[config.mk]
export PLATFORM = asap7
export DESIGN_NAME = reg_alu_sequencer_flat
export DESIGN_NICKNAME = d
export VERILOG_FILES = /design/src/rtl/reg_alu_sequencer_if.sv /design/src/rtl/reg_alu_sequencer.sv /design/src/flat_wrapper.sv
export SDC_FILE = /design/constraint.sdc
export NUM_CORES = 1
export LEC_CHECK = 0
export ABC_AREA = 1
export BUFFER_PORTS_ARGS = -buffer_cell BUFx2_ASAP7_75t_R
export CAP_MARGIN = 20
export CORE_MARGIN = 1.2
export CORE_UTILIZATION = 52
export CORNER = TC
export CTS_CLUSTER_SIZE = 12
export DETAILED_ROUTE_END_ITERATION = 7
export PLACE_DENSITY_LB_ADDON = 0.2
export SYNTH_ARGS = -nofsm -noshare
export SYNTH_HDL_FRONTEND = slang
export SYNTH_SLANG_ARGS = --single-unit
[constraint.sdc]
# times in ps, capacitances in fF
create_clock -name clk -period 295 [get_ports clk]
set_input_delay 29.5 -clock clk [delete_from_list [all_inputs] [get_ports clk]]
set_output_delay 29.5 -clock clk [all_outputs]
set_load 2 [all_outputs]
[src/rtl/reg_alu_sequencer_if.sv]
// Sequencer <-> instruction ROM / reg_file_alu datapath bus.
// Latency: n/a (signal bundle only); imem_rdata arrives one cycle after imem_addr.
// Backpressure: none; the ROM and datapath always accept.
//   master: driven by the sequencer (address, decoded controls), samples rdata/zero.
//   slave : ROM/datapath side, returns imem_rdata and alu_zero.
interface reg_alu_sequencer_if #(
    parameter int PC_W = 8
);
    logic [PC_W-1:0] imem_addr;
    logic [15:0]     imem_rdata;
    logic            alu_zero;
    logic [3:0]      RA1;
    logic [3:0]      RA2;
    logic [3:0]      WA;
    logic [7:0]      immediate;
    logic [1:0]      ALUControl;
    logic            ALUSrc;
    logic            write_enable;

    modport master (
        output imem_addr, RA1, RA2, WA, immediate, ALUControl, ALUSrc, write_enable,
        input  imem_rdata, alu_zero
    );

    modport slave (
        input  imem_addr, RA1, RA2, WA, immediate, ALUControl, ALUSrc, write_enable,
        output imem_rdata, alu_zero
    );
endinterface

[src/rtl/reg_alu_sequencer.sv]
// Fetch/decode/execute sequencer driving the reg_file_alu datapath from a sync ROM.
// Latency: 3 cycles per instruction (FETCH, DECODE, EXEC); controls valid in EXEC.
// Backpressure: none; start is only honoured while idle or halted.
//   Ports: clk, rst_n (async, active low), start, bus (master side of the
//   ROM/datapath interface), busy, done, retired (instructions completed).
module reg_alu_sequencer #(
    parameter int PC_W  = 8,
    parameter int CNT_W = 16
) (
    input  logic                 clk,
    input  logic                 rst_n,
    input  logic                 start,
    reg_alu_sequencer_if.master  bus,
    output logic                 busy,
    output logic                 done,
    output logic [CNT_W-1:0]     retired
);

    typedef enum logic [2:0] {
        S_IDLE,
        S_FETCH,
        S_DECODE,
        S_EXEC,
        S_HALT
    } state_t;

    localparam logic [3:0] OP_BZ   = 4'h8;
    localparam logic [3:0] OP_JMP  = 4'h9;
    localparam logic [3:0] OP_HALT = 4'hF;

    state_t           state_q, state_d;
    logic [PC_W-1:0]  pc_q, pc_d;
    logic [15:0]      ir_q, ir_d;
    logic [CNT_W-1:0] retired_q, retired_d;

    logic [3:0]       op;
    logic             is_alu;
    logic [31:0]      imm_sext;
    logic [PC_W-1:0]  br_target;
    logic [PC_W-1:0]  pc_inc;

    assign op       = ir_q[15:12];
    assign imm_sext = 32'(signed'(ir_q[7:0]));
    // Branch and increment both rely on natural PC_W-bit wrap.
    assign br_target = pc_q + imm_sext[PC_W-1:0];
    assign pc_inc    = pc_q + PC_W'(1);

    always_ff @(posedge clk or negedge rst_n) begin
        if (!rst_n) begin
            state_q   <= S_IDLE;
            pc_q      <= '0;
            ir_q      <= '0;
            retired_q <= '0;
        end else begin
            state_q   <= state_d;
            pc_q      <= pc_d;
            ir_q      <= ir_d;
            retired_q <= retired_d;
        end
    end

    // Sequencing and program-counter update.
    always_comb begin
        state_d   = state_q;
        pc_d      = pc_q;
        ir_d      = ir_q;
        retired_d = retired_q;
        case (state_q)
            S_IDLE, S_HALT: begin
                if (start) begin
                    state_d   = S_FETCH;
                    pc_d      = '0;
                    retired_d = '0;
                end
            end
            S_FETCH:  state_d = S_DECODE;
            S_DECODE: begin
                ir_d    = bus.imem_rdata;
                state_d = S_EXEC;
            end
            S_EXEC: begin
                if (op == OP_HALT) begin
                    state_d = S_HALT;
                end else begin
                    state_d = S_FETCH;
                    if (retired_q != '1) begin
                        retired_d = retired_q + CNT_W'(1);
                    end
                    case (op)
                        OP_BZ:   pc_d = bus.alu_zero ? br_target : pc_inc;
                        OP_JMP:  pc_d = PC_W'(ir_q[7:0]);
                        default: pc_d = pc_inc;
                    endcase
                end
            end
            default: state_d = S_IDLE;
        endcase
    end

    // Decode is purely from IR so the controls stay stable between
    // instructions; only the write strobe is qualified by EXEC.
    always_comb begin
        bus.RA1        = '0;
        bus.RA2        = '0;
        bus.WA         = '0;
        bus.immediate  = '0;
        bus.ALUControl = '0;
        bus.ALUSrc     = 1'b0;
        is_alu         = 1'b0;
        case (op)
            4'h0, 4'h1, 4'h2, 4'h3: begin
                is_alu         = 1'b1;
                bus.WA         = ir_q[11:8];
                bus.RA1        = ir_q[7:4];
                bus.RA2        = ir_q[3:0];
                bus.ALUControl = op[1:0];
            end
            4'h4, 4'h5, 4'h6, 4'h7: begin
                is_alu         = 1'b1;
                bus.WA         = ir_q[11:8];
                bus.RA1        = ir_q[11:8];
                bus.immediate  = ir_q[7:0];
                bus.ALUSrc     = 1'b1;
                bus.ALUControl = op[1:0];
            end
            OP_BZ: begin
                // rd OR 0 lets the datapath raise Zero exactly when rd == 0.
                bus.RA1        = ir_q[11:8];
                bus.ALUSrc     = 1'b1;
                bus.ALUControl = 2'b11;
            end
            default: ;
        endcase
    end

    assign bus.write_enable = is_alu && (state_q == S_EXEC);
    assign bus.imem_addr    = pc_q;
    assign busy             = (state_q == S_FETCH) || (state_q == S_DECODE) || (state_q == S_EXEC);
    assign done             = (state_q == S_HALT);
    assign retired          = retired_q;

endmodule

[src/flat_wrapper.sv]
// flat-port wrapper written by rule: the top's interface ports become plain ports
module reg_alu_sequencer_flat 
#(
    parameter int PC_W  = 8,
    parameter int CNT_W = 16
)
  (clk, rst_n, start, busy, done, retired, bus_imem_addr, bus_RA1, bus_RA2, bus_WA, bus_immediate, bus_ALUControl, bus_ALUSrc, bus_write_enable, bus_imem_rdata, bus_alu_zero);
  reg_alu_sequencer_if #(.PC_W(PC_W)) bus_i ();
  input  logic clk;
  input  logic rst_n;
  input  logic start;
  output logic busy;
  output logic done;
  output logic [CNT_W-1:0] retired;
  output wire logic [$bits(bus_i.imem_addr)-1:0] bus_imem_addr;
  output wire logic [$bits(bus_i.RA1)-1:0] bus_RA1;
  output wire logic [$bits(bus_i.RA2)-1:0] bus_RA2;
  output wire logic [$bits(bus_i.WA)-1:0] bus_WA;
  output wire logic [$bits(bus_i.immediate)-1:0] bus_immediate;
  output wire logic [$bits(bus_i.ALUControl)-1:0] bus_ALUControl;
  output wire logic [$bits(bus_i.ALUSrc)-1:0] bus_ALUSrc;
  output wire logic [$bits(bus_i.write_enable)-1:0] bus_write_enable;
  input wire logic [$bits(bus_i.imem_rdata)-1:0] bus_imem_rdata;
  input wire logic [$bits(bus_i.alu_zero)-1:0] bus_alu_zero;
  assign bus_imem_addr = bus_i.imem_addr;
  assign bus_RA1 = bus_i.RA1;
  assign bus_RA2 = bus_i.RA2;
  assign bus_WA = bus_i.WA;
  assign bus_immediate = bus_i.immediate;
  assign bus_ALUControl = bus_i.ALUControl;
  assign bus_ALUSrc = bus_i.ALUSrc;
  assign bus_write_enable = bus_i.write_enable;
  assign bus_i.imem_rdata = bus_imem_rdata;
  assign bus_i.alu_zero = bus_alu_zero;
  reg_alu_sequencer #(.PC_W(PC_W), .CNT_W(CNT_W)) u_core (.clk(clk), .rst_n(rst_n), .start(start), .bus(bus_i), .busy(busy), .done(done), .retired(retired));
endmodule
Word-level counts from Yosys, hierarchy flattened
Cells that the tools add are included.
{ "totals": {"inputBits": 20, "elab_cells": 57, "output_inout_bits": 50, "register_bits": 43} }
{ "op_classes": {"addsub": 3, "reduce_logical": 13, "eq_ne": 18, "mux": 19} }
{ "ops": {"columns": ["op", "n"], "rows": [
  ["16-bit 2-to-1 mux", 3],
  ["8-bit 2-to-1 mux", 4],
  ["16-bit case mux with 2 select lines", 1],
  ["8-bit case mux with 2 select lines", 2],
  ["16-bit by 1-bit adder with 16-bit output, second input constant", 1],
  ["4-bit by 3-bit equality test with 1-bit output, second input constant", 4],
  ["16-bit != test, second input constant", 1],
  ["4-bit equality test, second input constant", 3],
  ["3-bit case mux with 4 select lines", 1],
  ["8-bit by 1-bit adder with 8-bit output, second input constant", 1],
  ["8-bit adder", 1],
  ["4-bit by 2-bit equality test with 1-bit output, second input constant", 2],
  ["4-bit 2-to-1 mux", 2],
  ["4-bit case mux with 2 select lines", 1],
  ["4-bit OR reduction", 2],
  ["8-bit OR reduction", 1],
  ["3-bit by 2-bit equality test with 1-bit output, second input constant", 2],
  ["3-bit 2-to-1 mux", 2],
  ["5-bit OR reduction", 1],
  ["4-bit by 1-bit equality test with 1-bit output, second input constant", 1],
  ["4-bit logical NOT", 1],
  ["2-bit != test, second input constant", 2],
  ["2-bit case mux with 2 select lines", 1],
  ["4-bit AND reduction", 1],
  ["other kinds (10)", 12]
]} }

Longest topological paths before layout
Gate-level depths: netlist (run 1).
{ "logic_depth": {"word_depth": 5, "mapped_depth": 10, "mapped_depth_nobuf": 9} }

Least setup slack after synthesis (run 1)
No wires, ideal clock.
{ "synth_path": {"path_kind": "register to register", "startpoint": "reg u_core.retired_q[0], in the netlist u_core.retired[0]", "endpoint": "reg u_core.retired_q[2], in the netlist u_core.retired[2]", "required_ps": 272.4, "synth_period_minus_slack_ps": 318.4, "t_arrival_ps": 295.8, "slack_ps": -23.4, "setup_time_ps": 22.6, "stages_incl_launch_ff": 10, "n_path_buf": 1, "path_cell_list": "DFFASRHQNx1 NOR2x2 NAND2x2 NOR3x1 NAND3x1 NOR3x1 NAND3x1 BUFx3 AOI21x1 NOR2x1"} }
{ "synth_via": {"elab_chain_len": 4, "word_cells_on_any_way": 7, "classes_between": "add/sub: 1; eq/ne: 2; mux: 3; reduce/logical: 1"} }
{ "synth_rtl": {"columns": ["item", "line", "source"], "rows": [
  ["from (decl)", "reg_alu_sequencer.sv:34", "logic [CNT_W-1:0] retired_q, retired_d;"],
  ["from (signal assigned)", "reg_alu_sequencer.sv:58", "retired_q <= retired_d;"],
  ["16-bit by 1-bit adder with 16-bit output", "reg_alu_sequencer.sv:87", "retired_d = retired_q + CNT_W'(1);"],
  ["16-bit 2-to-1 mux", "reg_alu_sequencer.sv:86", "if (retired_q != '1) begin"],
  ["16-bit 2-to-1 mux", "reg_alu_sequencer.sv:82", "if (op == OP_HALT) begin"],
  ["16-bit case mux with 2 select lines", "reg_alu_sequencer.sv:68", "case (state_q)"]
]} }
Parallel ways exist; a longest one is shown, timed or not. The select of a mux whose other input is x is not followed.
A chain may end at the register's enable or synchronous reset.

Worst setup path in the final report (run 1)
{ "layout_path": {"startpoint": "reg u_core.ir_q[14]", "endpoint": "out bus_RA1[1]"} }
{ "layout_via": {"elab_chain_len": 3, "word_cells_on_any_way": 12, "classes_between": "eq/ne: 8; mux: 1; reduce/logical: 3"} }
{ "layout_rtl": {"columns": ["item", "line", "source"], "rows": [
  ["from (decl)", "reg_alu_sequencer.sv:33", "logic [15:0] ir_q, ir_d;"],
  ["from (signal assigned)", "reg_alu_sequencer.sv:57", "ir_q <= ir_d;"],
  ["4-bit by 3-bit equality test with 1-bit output (tied with other cells)", "reg_alu_sequencer.sv:110", "case (op)"],
  ["5-bit OR reduction (no line) or 4-bit OR reduction (tied branches)", null, null],
  ["4-bit case mux with 2 select lines (*)", "reg_alu_sequencer.sv:110", null],
  ["to (decl)", "flat_wrapper.sv:16", "output wire logic [$bits(bus_i.RA1)-1:0] bus_RA1;"]
]} }
Every way passes the cells marked *; elsewhere a longest branch is shown, timed or not.

==> reports/summary.txt, run 1 <==
FF+latch count, synth = 43
CTS tree = built
TritonCTS buffer count = 5
row count = 35
M3 Resource Use GR = 17.7%
Post-Route WL = 1080 µm
multi-input logic area = 29.6 µm²
IO Port Bufs = 69
clk_skew = 6.85 ps
crit path from = u_core.ir_q[14]$_DFFE_PN0P_
Num Clock Sinks = 43
Sequential Area = 16.3 µm²
post-synth top area cell = DFFASRHQNx1
Tmin final = 304 ps
Routed Antenna Nets = 0
maximum clock frequency = 3.29 GHz
final worst setup slack = -8.90 ps
post-synthesis adder-cell area fraction = 0.406%
R2R Path End = u_core.retired[10]$_DFFE_PN0P_
R2R Setup Slk = 6 ps
first-pass GRT wire length = 1730 µm
Synth Cell Area = 50.3 µm²
GR Layer Usage M4 = 2.24%
final setup vio count = 5
peak supply drop = 7.22 mV
clock latency on the worst-skew pair = 56 ps
final-report hold violation count = 0
GRT Total Usage = 8.74%
Reg clk slew, reported paths = 38 ps
pwr dens = 24,900 mW/mm²
detailed placement HPWL = 844 µm
fill count = 514
DIE WIDTH = 12.2 µm
H-tree depth = 2
First-pass DRT Iterations = 4
CP max FO = 5
Worst Path Arrival = 274 ps
Synth warnings = 1
Most Crowded Layer GR = M2
post-synthesis simple-gate area fraction = 33.4%
Layout Utilization = 71.6%
top_reg_cell synth = DFFASRHQNx1
leakage = 50.3 nW
HP Class = in2async
Compound-Gate Fraction of Synth Area = 21.2%
CP Class = reg2out
post-synth top area share = 32.4%
maxcap violations = 0
main combinational cell family by area after synthesis = simple AND/OR/NAND/NOR gates
status = finished with violations
power consumption = 0.00165 W
crit path capture type = output pin
drt wl/cell = 1.66 µm
Die H = 12.2 µm
Worst EP required = 266 ps
Vias = 4,073
core footprint = 92.4 µm²
crit start category = register
Setup crit end = bus_RA1[1]
DRC = 0
Placer Congestion = 0.568
relative slew slack = 37.7%
pin count of the biggest net entering global routing = 44
DRT iter0 DRCs = 103
Async SR Flop Fraction = 100%
DR WL M4 = 115 µm
Cells after Synth = 397
Area Overhead vs Synth = 31.4%
Layout Nets = 600
reg2reg path depth = 9
post-synthesis xor/xnor area fraction = 3.51%
grt ovf = 0
vias in the first global route = 3,765
Vias/cell = 6.27
synthesized area per cell = 0.127 µm²
Root Driver = BUFx2
die area = 150 µm²
wl on M2 = 396 µm
Tightest Pin Transition = 199 ps
sequential share of the synthesized area = 32.4%
M2 Track Usage GR = 20.1%
io pins = 70
fin crit share = 103%
synth top area cells = DFFASRHQNx1 32%, NOR2x1 9.7%, AOI21x1 6.3%
unrepaired setup endpoints after global routing = yes
failing checks = setup timing
Ant. Diodes = 0
Initial Util = 54.5%
proportion of layout cells with a drive suffix above 1 = 39.5%
Slew Limit Fails = 0
Clock Tree Buf Depth = 2
Yosys cell types = 34
DR WL M3 = 526 µm
worst r2r src = u_core.retired[0]$_DFFE_PN0P_
-- worst min path at each step --
stage / end / from / depth (start not counted) / slack (ps)
after global routing: u_core.ir_q[5]$_DFFE_PN0P_ / bus_imem_rdata[5] / 3 / 1
after floorplan: u_core.bus.imem_addr[0]$_DFFE_PN0P_ / rst_n / 0 / 8
final: u_core.ir_q[9]$_DFFE_PN0P_ / rst_n / 1 / 3
after detailed placement: u_core.ir_q[15]$_DFFE_PN0P_ / bus_imem_rdata[15] / 2 / 54
after CTS: u_core.ir_q[2]$_DFFE_PN0P_ / bus_imem_rdata[2] / 3 / 3
after global placement: u_core.ir_q[15]$_DFFE_PN0P_ / bus_imem_rdata[15] / 2 / 54
-- cell usage in the layout, fill, tap and decap left out, types with 2 or more instances in the layout --
cell	synthesis	routed
DFFASRHQNx1	43	43
BUFx3	2	62
AOI21x1	27	27
OA22x2	2	2
NOR2x2	20	20
TIEHIx1	1	43
OR3x1	4	4
BUFx6f	0	6
NAND3x2	2	2
XOR2x2	11	11
OAI21x1	19	19
NOR3x1	5	5
BUFx2	14	87
NAND2x1	28	28
INVx2	7	8
OA21x2	9	9
INVx1	58	57
NOR2x1	56	56
BUFx10	0	3
AND3x1	28	27
AND2x2	9	8
NAND3x1	5	5
NAND2x2	2	2
AO21x1	23	22
AO21x2	1	2
AO32x1	6	6
OAI22x1	6	6
-- cell usage after synthesis (4+ instances only) --
cell / n
BUFx2: 14
OAI21x1: 19
AO21x1: 23
NAND2x1: 28
NOR2x1: 56
NOR3x1: 5
OA21x2: 9
OAI22x1: 6
AND3x1: 28
INVx2: 7
DFFASRHQNx1: 43
INVx1: 58
OR3x1: 4
NAND3x1: 5
NOR2x2: 20
XOR2x2: 11
AOI21x1: 27
AND2x2: 9
AO32x1: 6
-- critical path, stage by stage, from the launching register on --
cell         delay (ps)
DFFASRHQNx1          72
BUFx6f               24
AND3x2               20
AND2x4               20
AO21x2               29
AO32x1               32
BUFx3                20
-- cell families after synthesis --
family	count (synthesis)
AND/OR/NAND/NOR	162
AO/OA/AOI/OAI	96
buffers and inverters	83
flip-flops	43
XOR/XNOR	11
adder cells (fa/ha/maj)	1
other	1
-- stage by stage --
step	std cells	setup slack (ps)	hold slack (ps)	setup TNS, ps	cell area, µm²
CTS	633	-8.25	3.27	-33.4	64.5
global route	650	-18.6	1.06	-121	66.1
detailed placement	603	1.98	54.3	0	61.7
floorplan	439	-19.5	8.34	-197	52.3
finish	650	-8.90	3.31	-34.5	66.1
global placement	603	10.6	54.0	0	61.7
-- routing by layer --
layer	part of all wire (%)	up-vias
M4	11	47
M3	49	258
M6	0	0
M1	-	1589
M5	3.9	0
M2	37	2179
M7	0	-
-- flip-flops by register name (all words and copies together), names as in the netlist --
signal                flops
u_core.ir_q              16
u_core.bus.imem_addr      8
u_core.state_q            3
u_core.retired           16
-- power breakdown --
part | leakage (nW) | switching, W | internal [W]
logic | 41.9 | 0.000658 | 0.000527
registers | 7.21 | 0.0000697 | 0.000275
clock network | 1.26 | 0.0000568 | 0.0000598
-- final cells by class --
cell class / instances / area share (%)
Tie cell: 43 / 2.85
Timing Repair Buffer: 150 / 18.6
Sequential cell: 43 / 24.7
Clock buffer: 8 / 1.48
Multi-Input combinational cell: 270 / 44.7
Inverter: 66 / 4.63
Tap cell: 70 / 3.09
-- repair_timing --
item | in CTS | in global routing
setup endpoints to repair | 9 | 24
endpoints found under the hold margin | 17 | 0
setup buffers | 5 | 16
gates cloned | 0 | 1
hold buffers | 17 | 0
resized for setup | 7 | 6
pin swaps | 4 | 10
(Power assumes the default switching activity.)
==> run 2, diff against run 1 <==
--- a/config.mk
+++ b/config.mk
@@ -5,15 +5,14 @@
 export SDC_FILE = /design/constraint.sdc
 export NUM_CORES = 1
 export LEC_CHECK = 0
-export ABC_AREA = 1
 export BUFFER_PORTS_ARGS = -buffer_cell BUFx2_ASAP7_75t_R
 export CAP_MARGIN = 20
 export CORE_MARGIN = 1.2
-export CORE_UTILIZATION = 52
+export CORE_UTILIZATION = 51
 export CORNER = TC
 export CTS_CLUSTER_SIZE = 12
 export DETAILED_ROUTE_END_ITERATION = 7
-export PLACE_DENSITY_LB_ADDON = 0.2
+export PLACE_DENSITY = 0.87
 export SYNTH_ARGS = -nofsm -noshare
 export SYNTH_HDL_FRONTEND = slang
 export SYNTH_SLANG_ARGS = --single-unit
==> run 2 against run 1 <==
Against the previous run:
- the run still ends with setup timing unresolved
- non-clock buffer count fell by 1
- first-iteration DRC count rose by 52%
- register-to-register slack got worse by 33 ps
- synthesized area fell by 9.6%
- design area fell by 7.0%
- routed wire length rose by 5.9%
- via count rose by 0.81%
- hold slack got worse by 0.83 ps
- sequential power fell by 19%
- critical path type is now reg2reg
- largest power group unchanged
- highest routed layer unchanged
==> reports/summary.txt, run 2 <==
status = finished with violations
failing checks = setup timing
FF+latch count, synth = 43
DRT iter0 DRCs = 157
leakage = 52.1 nW
synthesized area per cell = 0.129 µm²
Fin Hold WS = 2.48 ps
CP max FO = 8
maximum clock frequency = 3.11 GHz
row count = 34
top_reg_cell synth = DFFASRHQNx1
relative slew slack = 40.1%
clock power share = 7.6%
Die H = 11.8 µm
first-pass GRT wire length = 1820 µm
clock latency on the worst-skew pair = 55 ps
fin crit share = 109%
core footprint = 86.3 µm²
Vias/cell = 6.81
final worst setup slack = -26.8 ps
Synth Cell Area = 45.5 µm²
First-pass DRT Iterations = 4
synth top area cells = DFFASRHQNx1 36%, NOR2x1 6.0%, AND2x2 5.0%
Async SR Flop Fraction = 100%
pwr dens = 21,800 mW/mm²
multi-input logic area = 25.9 µm²
Num Clock Sinks = 43
crit path from = u_core.retired[3]$_DFFE_PN0P_
Comb pwr share = 71.4%
Yosys cell types = 39
Placer Congestion = 0.584
post-synth top area cell = DFFASRHQNx1
commonest non-fill, non-tap cell in the layout = BUFx2
P_int = 0.000757 W
DIE WIDTH = 11.8 µm
final-report hold violation count = 0
unrepaired setup endpoints after global routing = yes
setup slack at placement = -25.8 ps
detailed placement HPWL = 859 µm
Setup crit end = u_core.retired[4]$_DFFE_PN0P_
fill count = 387
crit path capture type = register
io pins = 70
Post-Route WL = 1150 µm
Sequential Area = 16.3 µm²
sequential share of power = 20.9%
count leader, synth = INVx1
pin count of the biggest net entering global routing = 44
Cells after Synth = 354
TritonCTS buffer count = 5
CTS tree = built
Clock Tree Buf Depth = 2
Routed Antenna Nets = 0
HP Class = in2reg
Slew Limit Fails = 0
clk_skew = 5.00 ps
commonest cells in the synthesized netlist = 50 x INVx1, 43 x DFFASRHQNx1, 31 x NOR2x1
Reg clk slew, reported paths = 41 ps
Worst EP required = 335 ps
Area Overhead vs Synth = 35.1%
sequential share of the synthesized area = 35.8%
vias in the first global route = 3,826
peak supply drop = 6.08 mV
Psw = 0.000583 W
Synth warnings = 1
Root Driver = BUFx2
Ant. Diodes = 0
Layout Nets = 555
Worst Path Arrival = 361 ps
crit start category = register
Tightest Pin Transition = 192 ps
IO Port Bufs = 69
Vias = 4,106
H-tree depth = 2
drt wl/cell = 1.90 µm
post-synth top area share = 35.8%
maxcap violations = 0
Initial Util = 52.7%
DRC = 0
commonest cells after routing, fill and taps aside = 78 x BUFx2, 71 x BUFx3, 46 x INVx1, 43 x DFFASRHQNx1, 43 x TIEHIx1
R2R Setup Slk = -27 ps
grt ovf = 0
die area = 140 µm²
worst r2r src = u_core.retired[3]$_DFFE_PN0P_
Tmin final = 322 ps
CP Class = reg2reg
sw frac = 43.5%
final setup vio count = 20
GRT Total Usage = 9.91%
proportion of layout cells with a drive suffix above 1 = 48.0%
R2R Path End = u_core.retired[4]$_DFFE_PN0P_
reg2reg path depth = 6
## run 2: changes by cell type after synthesis, sizes merged, moves of 9 or more
cell	delta
NOR2	-45
AOI21	-25
NAND2	-18
AND2	+17
OR3	+17
AND3	-16
INV	-16
XNOR2	+11
OR4	+10
OAI21	-9
## run 2: what timing repair did
action / 4_1_cts / 5_1_grt
setup buffers: 10 / 5
endpoints found under the hold margin: 6 / 3
hold buffers: 6 / 3
gates resized for setup: 16 / 8
setup endpoints to repair: 26 / 28
cloned: 1 / 0
pin swaps: 18 / 13
## run 2: cell type report
| class | count | area share (%) |
|---|---|---|
| repair buffers | 149 | 20.0 |
| flip-flops and latches | 43 | 26.5 |
| clock buffers | 7 | 1.21 |
| clock inverters | 1 | 0.119 |
| tie cells | 43 | 3.06 |
| multi-input cells | 242 | 42.2 |
| well taps | 68 | 3.23 |
| inverters | 50 | 3.70 |
## run 2: worst min-delay path by stage
stage / cells after the start / to / start / slack [ps]
global placement: 2 / u_core.ir_q[11]$_DFFE_PN0P_ / bus_imem_rdata[11] / 54
CTS: 3 / u_core.ir_q[15]$_DFFE_PN0P_ / bus_imem_rdata[15] / 2
detailed placement: 2 / u_core.ir_q[8]$_DFFE_PN0P_ / bus_imem_rdata[8] / 54
global route: 3 / u_core.ir_q[1]$_DFFE_PN0P_ / bus_imem_rdata[1] / -0.03
floorplan: 0 / u_core.bus.imem_addr[0]$_DFFE_PN0P_ / rst_n / 8
finish: 3 / u_core.ir_q[1]$_DFFE_PN0P_ / bus_imem_rdata[1] / 2
## run 2: stage by stage
stage                     util (%)  cell area [µm²]  instances  TNS, ps  power, W
after global placement        67.1             57.9        571     -182   0.00115
after CTS                     70.5             60.8        596     -210   0.00132
after floorplan                  -             47.4        396     -995  0.000908
final                         71.2             61.5        603     -327   0.00134
after detailed placement      67.1             57.9        571     -244   0.00116
after global routing          71.2             61.5        603     -462   0.00139
## run 2: kinds of logic after synthesis
family                   synth area share, %
other                                 0.0962
flip-flops                              35.8
adder cells (fa/ha/maj)                 1.60
XOR/XNOR                                4.94
AND/OR/NAND/NOR                         26.3
AO/OA/AOI/OAI                           23.0
buffers and inverters                   8.17
## run 2: power groups by stage
stage	clock (W)	combinational [W]	sequential [W]
final	0.000102	0.000957	0.000280
after floorplan	0	0.000603	0.000304
after global placement	0	0.000863	0.000283
after global routing	0.000108	0.000994	0.000285
after detailed placement	0	0.000876	0.000285
after CTS	0.000103	0.000932	0.000280
## run 2: layer usage
layer  global-route usage, %  routed length [µm]  share of wire, %  vias up
M1                         -                   -                 -     1528
M2                      21.1                 357                31     2176
M3                      22.1                 602                53      350
M4                      2.52                 145                13       52
M5                      2.03                  39               3.4        0
M6                         0                   0                 0        0
M7                         0                   0                 0        -
## run 2: worst max-delay path, stage by stage (launching register included)
cell	delay, ps
DFFASRHQNx1	69
OR4x2	49
OR5x1	53
OR3x2	42
OA22x2	38
OA211x2	43
NOR2x1	12
==> run 3, diff against run 2 <==
--- a/config.mk
+++ b/config.mk
@@ -12,7 +12,9 @@
 export CORNER = TC
 export CTS_CLUSTER_SIZE = 12
 export DETAILED_ROUTE_END_ITERATION = 7
+export HOLD_SLACK_MARGIN = 8.0
 export PLACE_DENSITY = 0.87
+export SETUP_SLACK_MARGIN = 20.0
 export SYNTH_ARGS = -nofsm -noshare
 export SYNTH_HDL_FRONTEND = slang
 export SYNTH_SLANG_ARGS = --single-unit
==> run 3 against run 2 <==
Against the previous run:
- the run still ends with setup timing unresolved
- via count up 5.6%
- sequential share of layout area down 1.3 points
- critical path depth up 1
- critical path type unchanged
- first-iteration DRC count down 13%
- core utilization up 3.5 points
- clock power about the same
- clock-buffer cell count unchanged
- combinational power up 9.7%
- critical endpoint is now u_core.retired[3]$_DFFE_PN0P_
- flip-flop and latch count unchanged
==> reports/summary.txt, run 3 (synthesized netlist as in run 2, its figures left out) <==
row count = 34
worst path cell trace = OR4x2 -> OR5x1 -> OR3x2 -> OA22x2 -> BUFx3 -> BUFx6f -> OAI22x1
DRT iter0 DRCs = 136
H-tree depth = 2
grt ovf = 0
final-report hold violation count = 0
core footprint = 86.3 µm²
First-pass DRT Iterations = 4
Worst Path Arrival = 355 ps
Routed Antenna Nets = 0
CP Class = reg2reg
post-placement cell area = 57.6 µm²
vias in the first global route = 4,017
Vias = 4,336
Placer Congestion = 0.592
Slowest-stage cell, CP = DFFASRHQNx1
clock latency on the worst-skew pair = 57 ps
unrepaired setup endpoints after global routing = yes
Vias/cell = 6.92
Worst EP required = 332 ps
status = finished with violations
detailed placement HPWL = 850 µm
Layout Cells excl Fill = 627
Root Driver = BUFx2
Post-Route WL = 1260 µm
commonest non-fill, non-tap cell in the layout = BUFx3
pin count of the biggest net entering global routing = 44
IO Port Bufs = 69
pwr dens = 22,300 mW/mm²
drt wl/cell = 2.00 µm
first-pass GRT wire length = 1920 µm
Area Overhead vs Synth = 41.8%
crit path capture type = register
DIE WIDTH = 11.8 µm
Reg clk slew, reported paths = 40 ps
Clock Tree Buf Depth = 2
Initial Util = 52.7%
HP Class = in2async
io pins = 70
setup slack at placement = -27.3 ps
DRC = 0
crit start category = register
Tightest Pin Transition = 214 ps
relative slew slack = 33.1%
maxcap violations = 0
Ant. Diodes = 0
die area = 140 µm²
leakage = 56.9 nW
CTS tree = built
Tmin final = 318 ps
post-route cell area = 64.5 µm²
final worst setup slack = -23.4 ps
Slew Limit Fails = 0
maximum clock frequency = 3.14 GHz
GRT Total Usage = 10.6%
Die H = 11.8 µm
fill count = 373
failing checks = setup timing
proportion of layout cells with a drive suffix above 1 = 50.8%
CP delay by family, top = simple AND/OR/NAND/NOR gates
dpl cells = 567
final setup vio count = 25
Num Clock Sinks = 43
peak supply drop = 7.05 mV
commonest cells after routing, fill and taps aside = 86 x BUFx3, 79 x BUFx2, 45 x INVx1, 43 x DFFASRHQNx1, 43 x TIEHIx1
worst stage delay on the critical path = 69 ps
Layout Nets = 580
clk_skew = 5.63 ps
CP max FO = 7
worst path bufs/invs = 2
TritonCTS buffer count = 5
fin crit share = 108%
run 3: per-layer routing:
layer | GRT usage [%] | share of wire [%] | wire [µm] | vias to the layer above
M6 | 0 | 0 | 0 | 0
M1 | - | - | - | 1577
M3 | 24.1 | 53 | 664 | 382
M2 | 22.1 | 31 | 391 | 2317
M4 | 2.89 | 13 | 158 | 60
M5 | 2.12 | 3.4 | 43 | 0
M7 | 0 | 0 | 0 | -
run 3: cell type report:
class | count | area (µm²) | share of cell area (%)
tap | 68 | 1.98 | 3.07
tie | 43 | 1.88 | 2.92
inverter | 50 | 2.32 | 3.59
multi-input combinational | 242 | 26.0 | 40.3
clock buffer | 7 | 0.744 | 1.15
timing repair buffer | 174 | 15.3 | 23.7
sequential | 43 | 16.3 | 25.3
run 3: worst paths after layout:
| path | startpoint | end | slack [ps] | cells after the start |
|---|---|---|---|---|
| max in group asynchronous | rst_n | u_core.bus.imem_addr[3]$_DFFE_PN0P_ | 228 | 2 |
| worst min-delay path | rst_n | u_core.ir_q[5]$_DFFE_PN0P_ | 9 | 2 |
| min in group clk | bus_imem_rdata[1] | u_core.ir_q[1]$_DFFE_PN0P_ | 17 | 4 |
| worst min register to register | u_core.retired[12]$_DFFE_PN0P_ | u_core.retired[12]$_DFFE_PN0P_ | 62 | 1 |
| worst max register to register | u_core.retired[1]$_DFFE_PN0P_ | u_core.retired[3]$_DFFE_PN0P_ | -23 | 7 |
| worst max-delay path | u_core.retired[1]$_DFFE_PN0P_ | u_core.retired[3]$_DFFE_PN0P_ | -23 | 7 |
run 3: timing repair:
item	CTS	global route
setup endpoints to repair	35	42
pin swaps	17	23
hold endpoints to repair	23	1
hold buffers	23	1
cloned	1	0
setup buffers	22	6
resized for setup	39	16
run 3: per-stage QoR:
| stage | util (%) | hold WS [ps] | total power (W) | setup TNS [ps] |
|---|---|---|---|---|
| after global routing | 74.8 | 13.2 | 0.00148 | -542 |
| after global placement | 66.8 | 54.3 | 0.00114 | -189 |
| after detailed placement | 66.8 | 54.6 | 0.00116 | -255 |
| after CTS | 73.4 | 8.75 | 0.00137 | -209 |
| final | 74.8 | 9.13 | 0.00144 | -364 |
| after floorplan | - | 8.34 | 0.000909 | -995 |
run 3: power breakdown:
| part | switching (W) | internal [W] | total, W |
|---|---|---|---|
| logic | 0.000500 | 0.000555 | 0.00105 |
| clock network | 0.0000576 | 0.0000429 | 0.000100 |
| registers | 0.0000559 | 0.000228 | 0.000284 |
| total | 0.000613 | 0.000826 | 0.00144 |
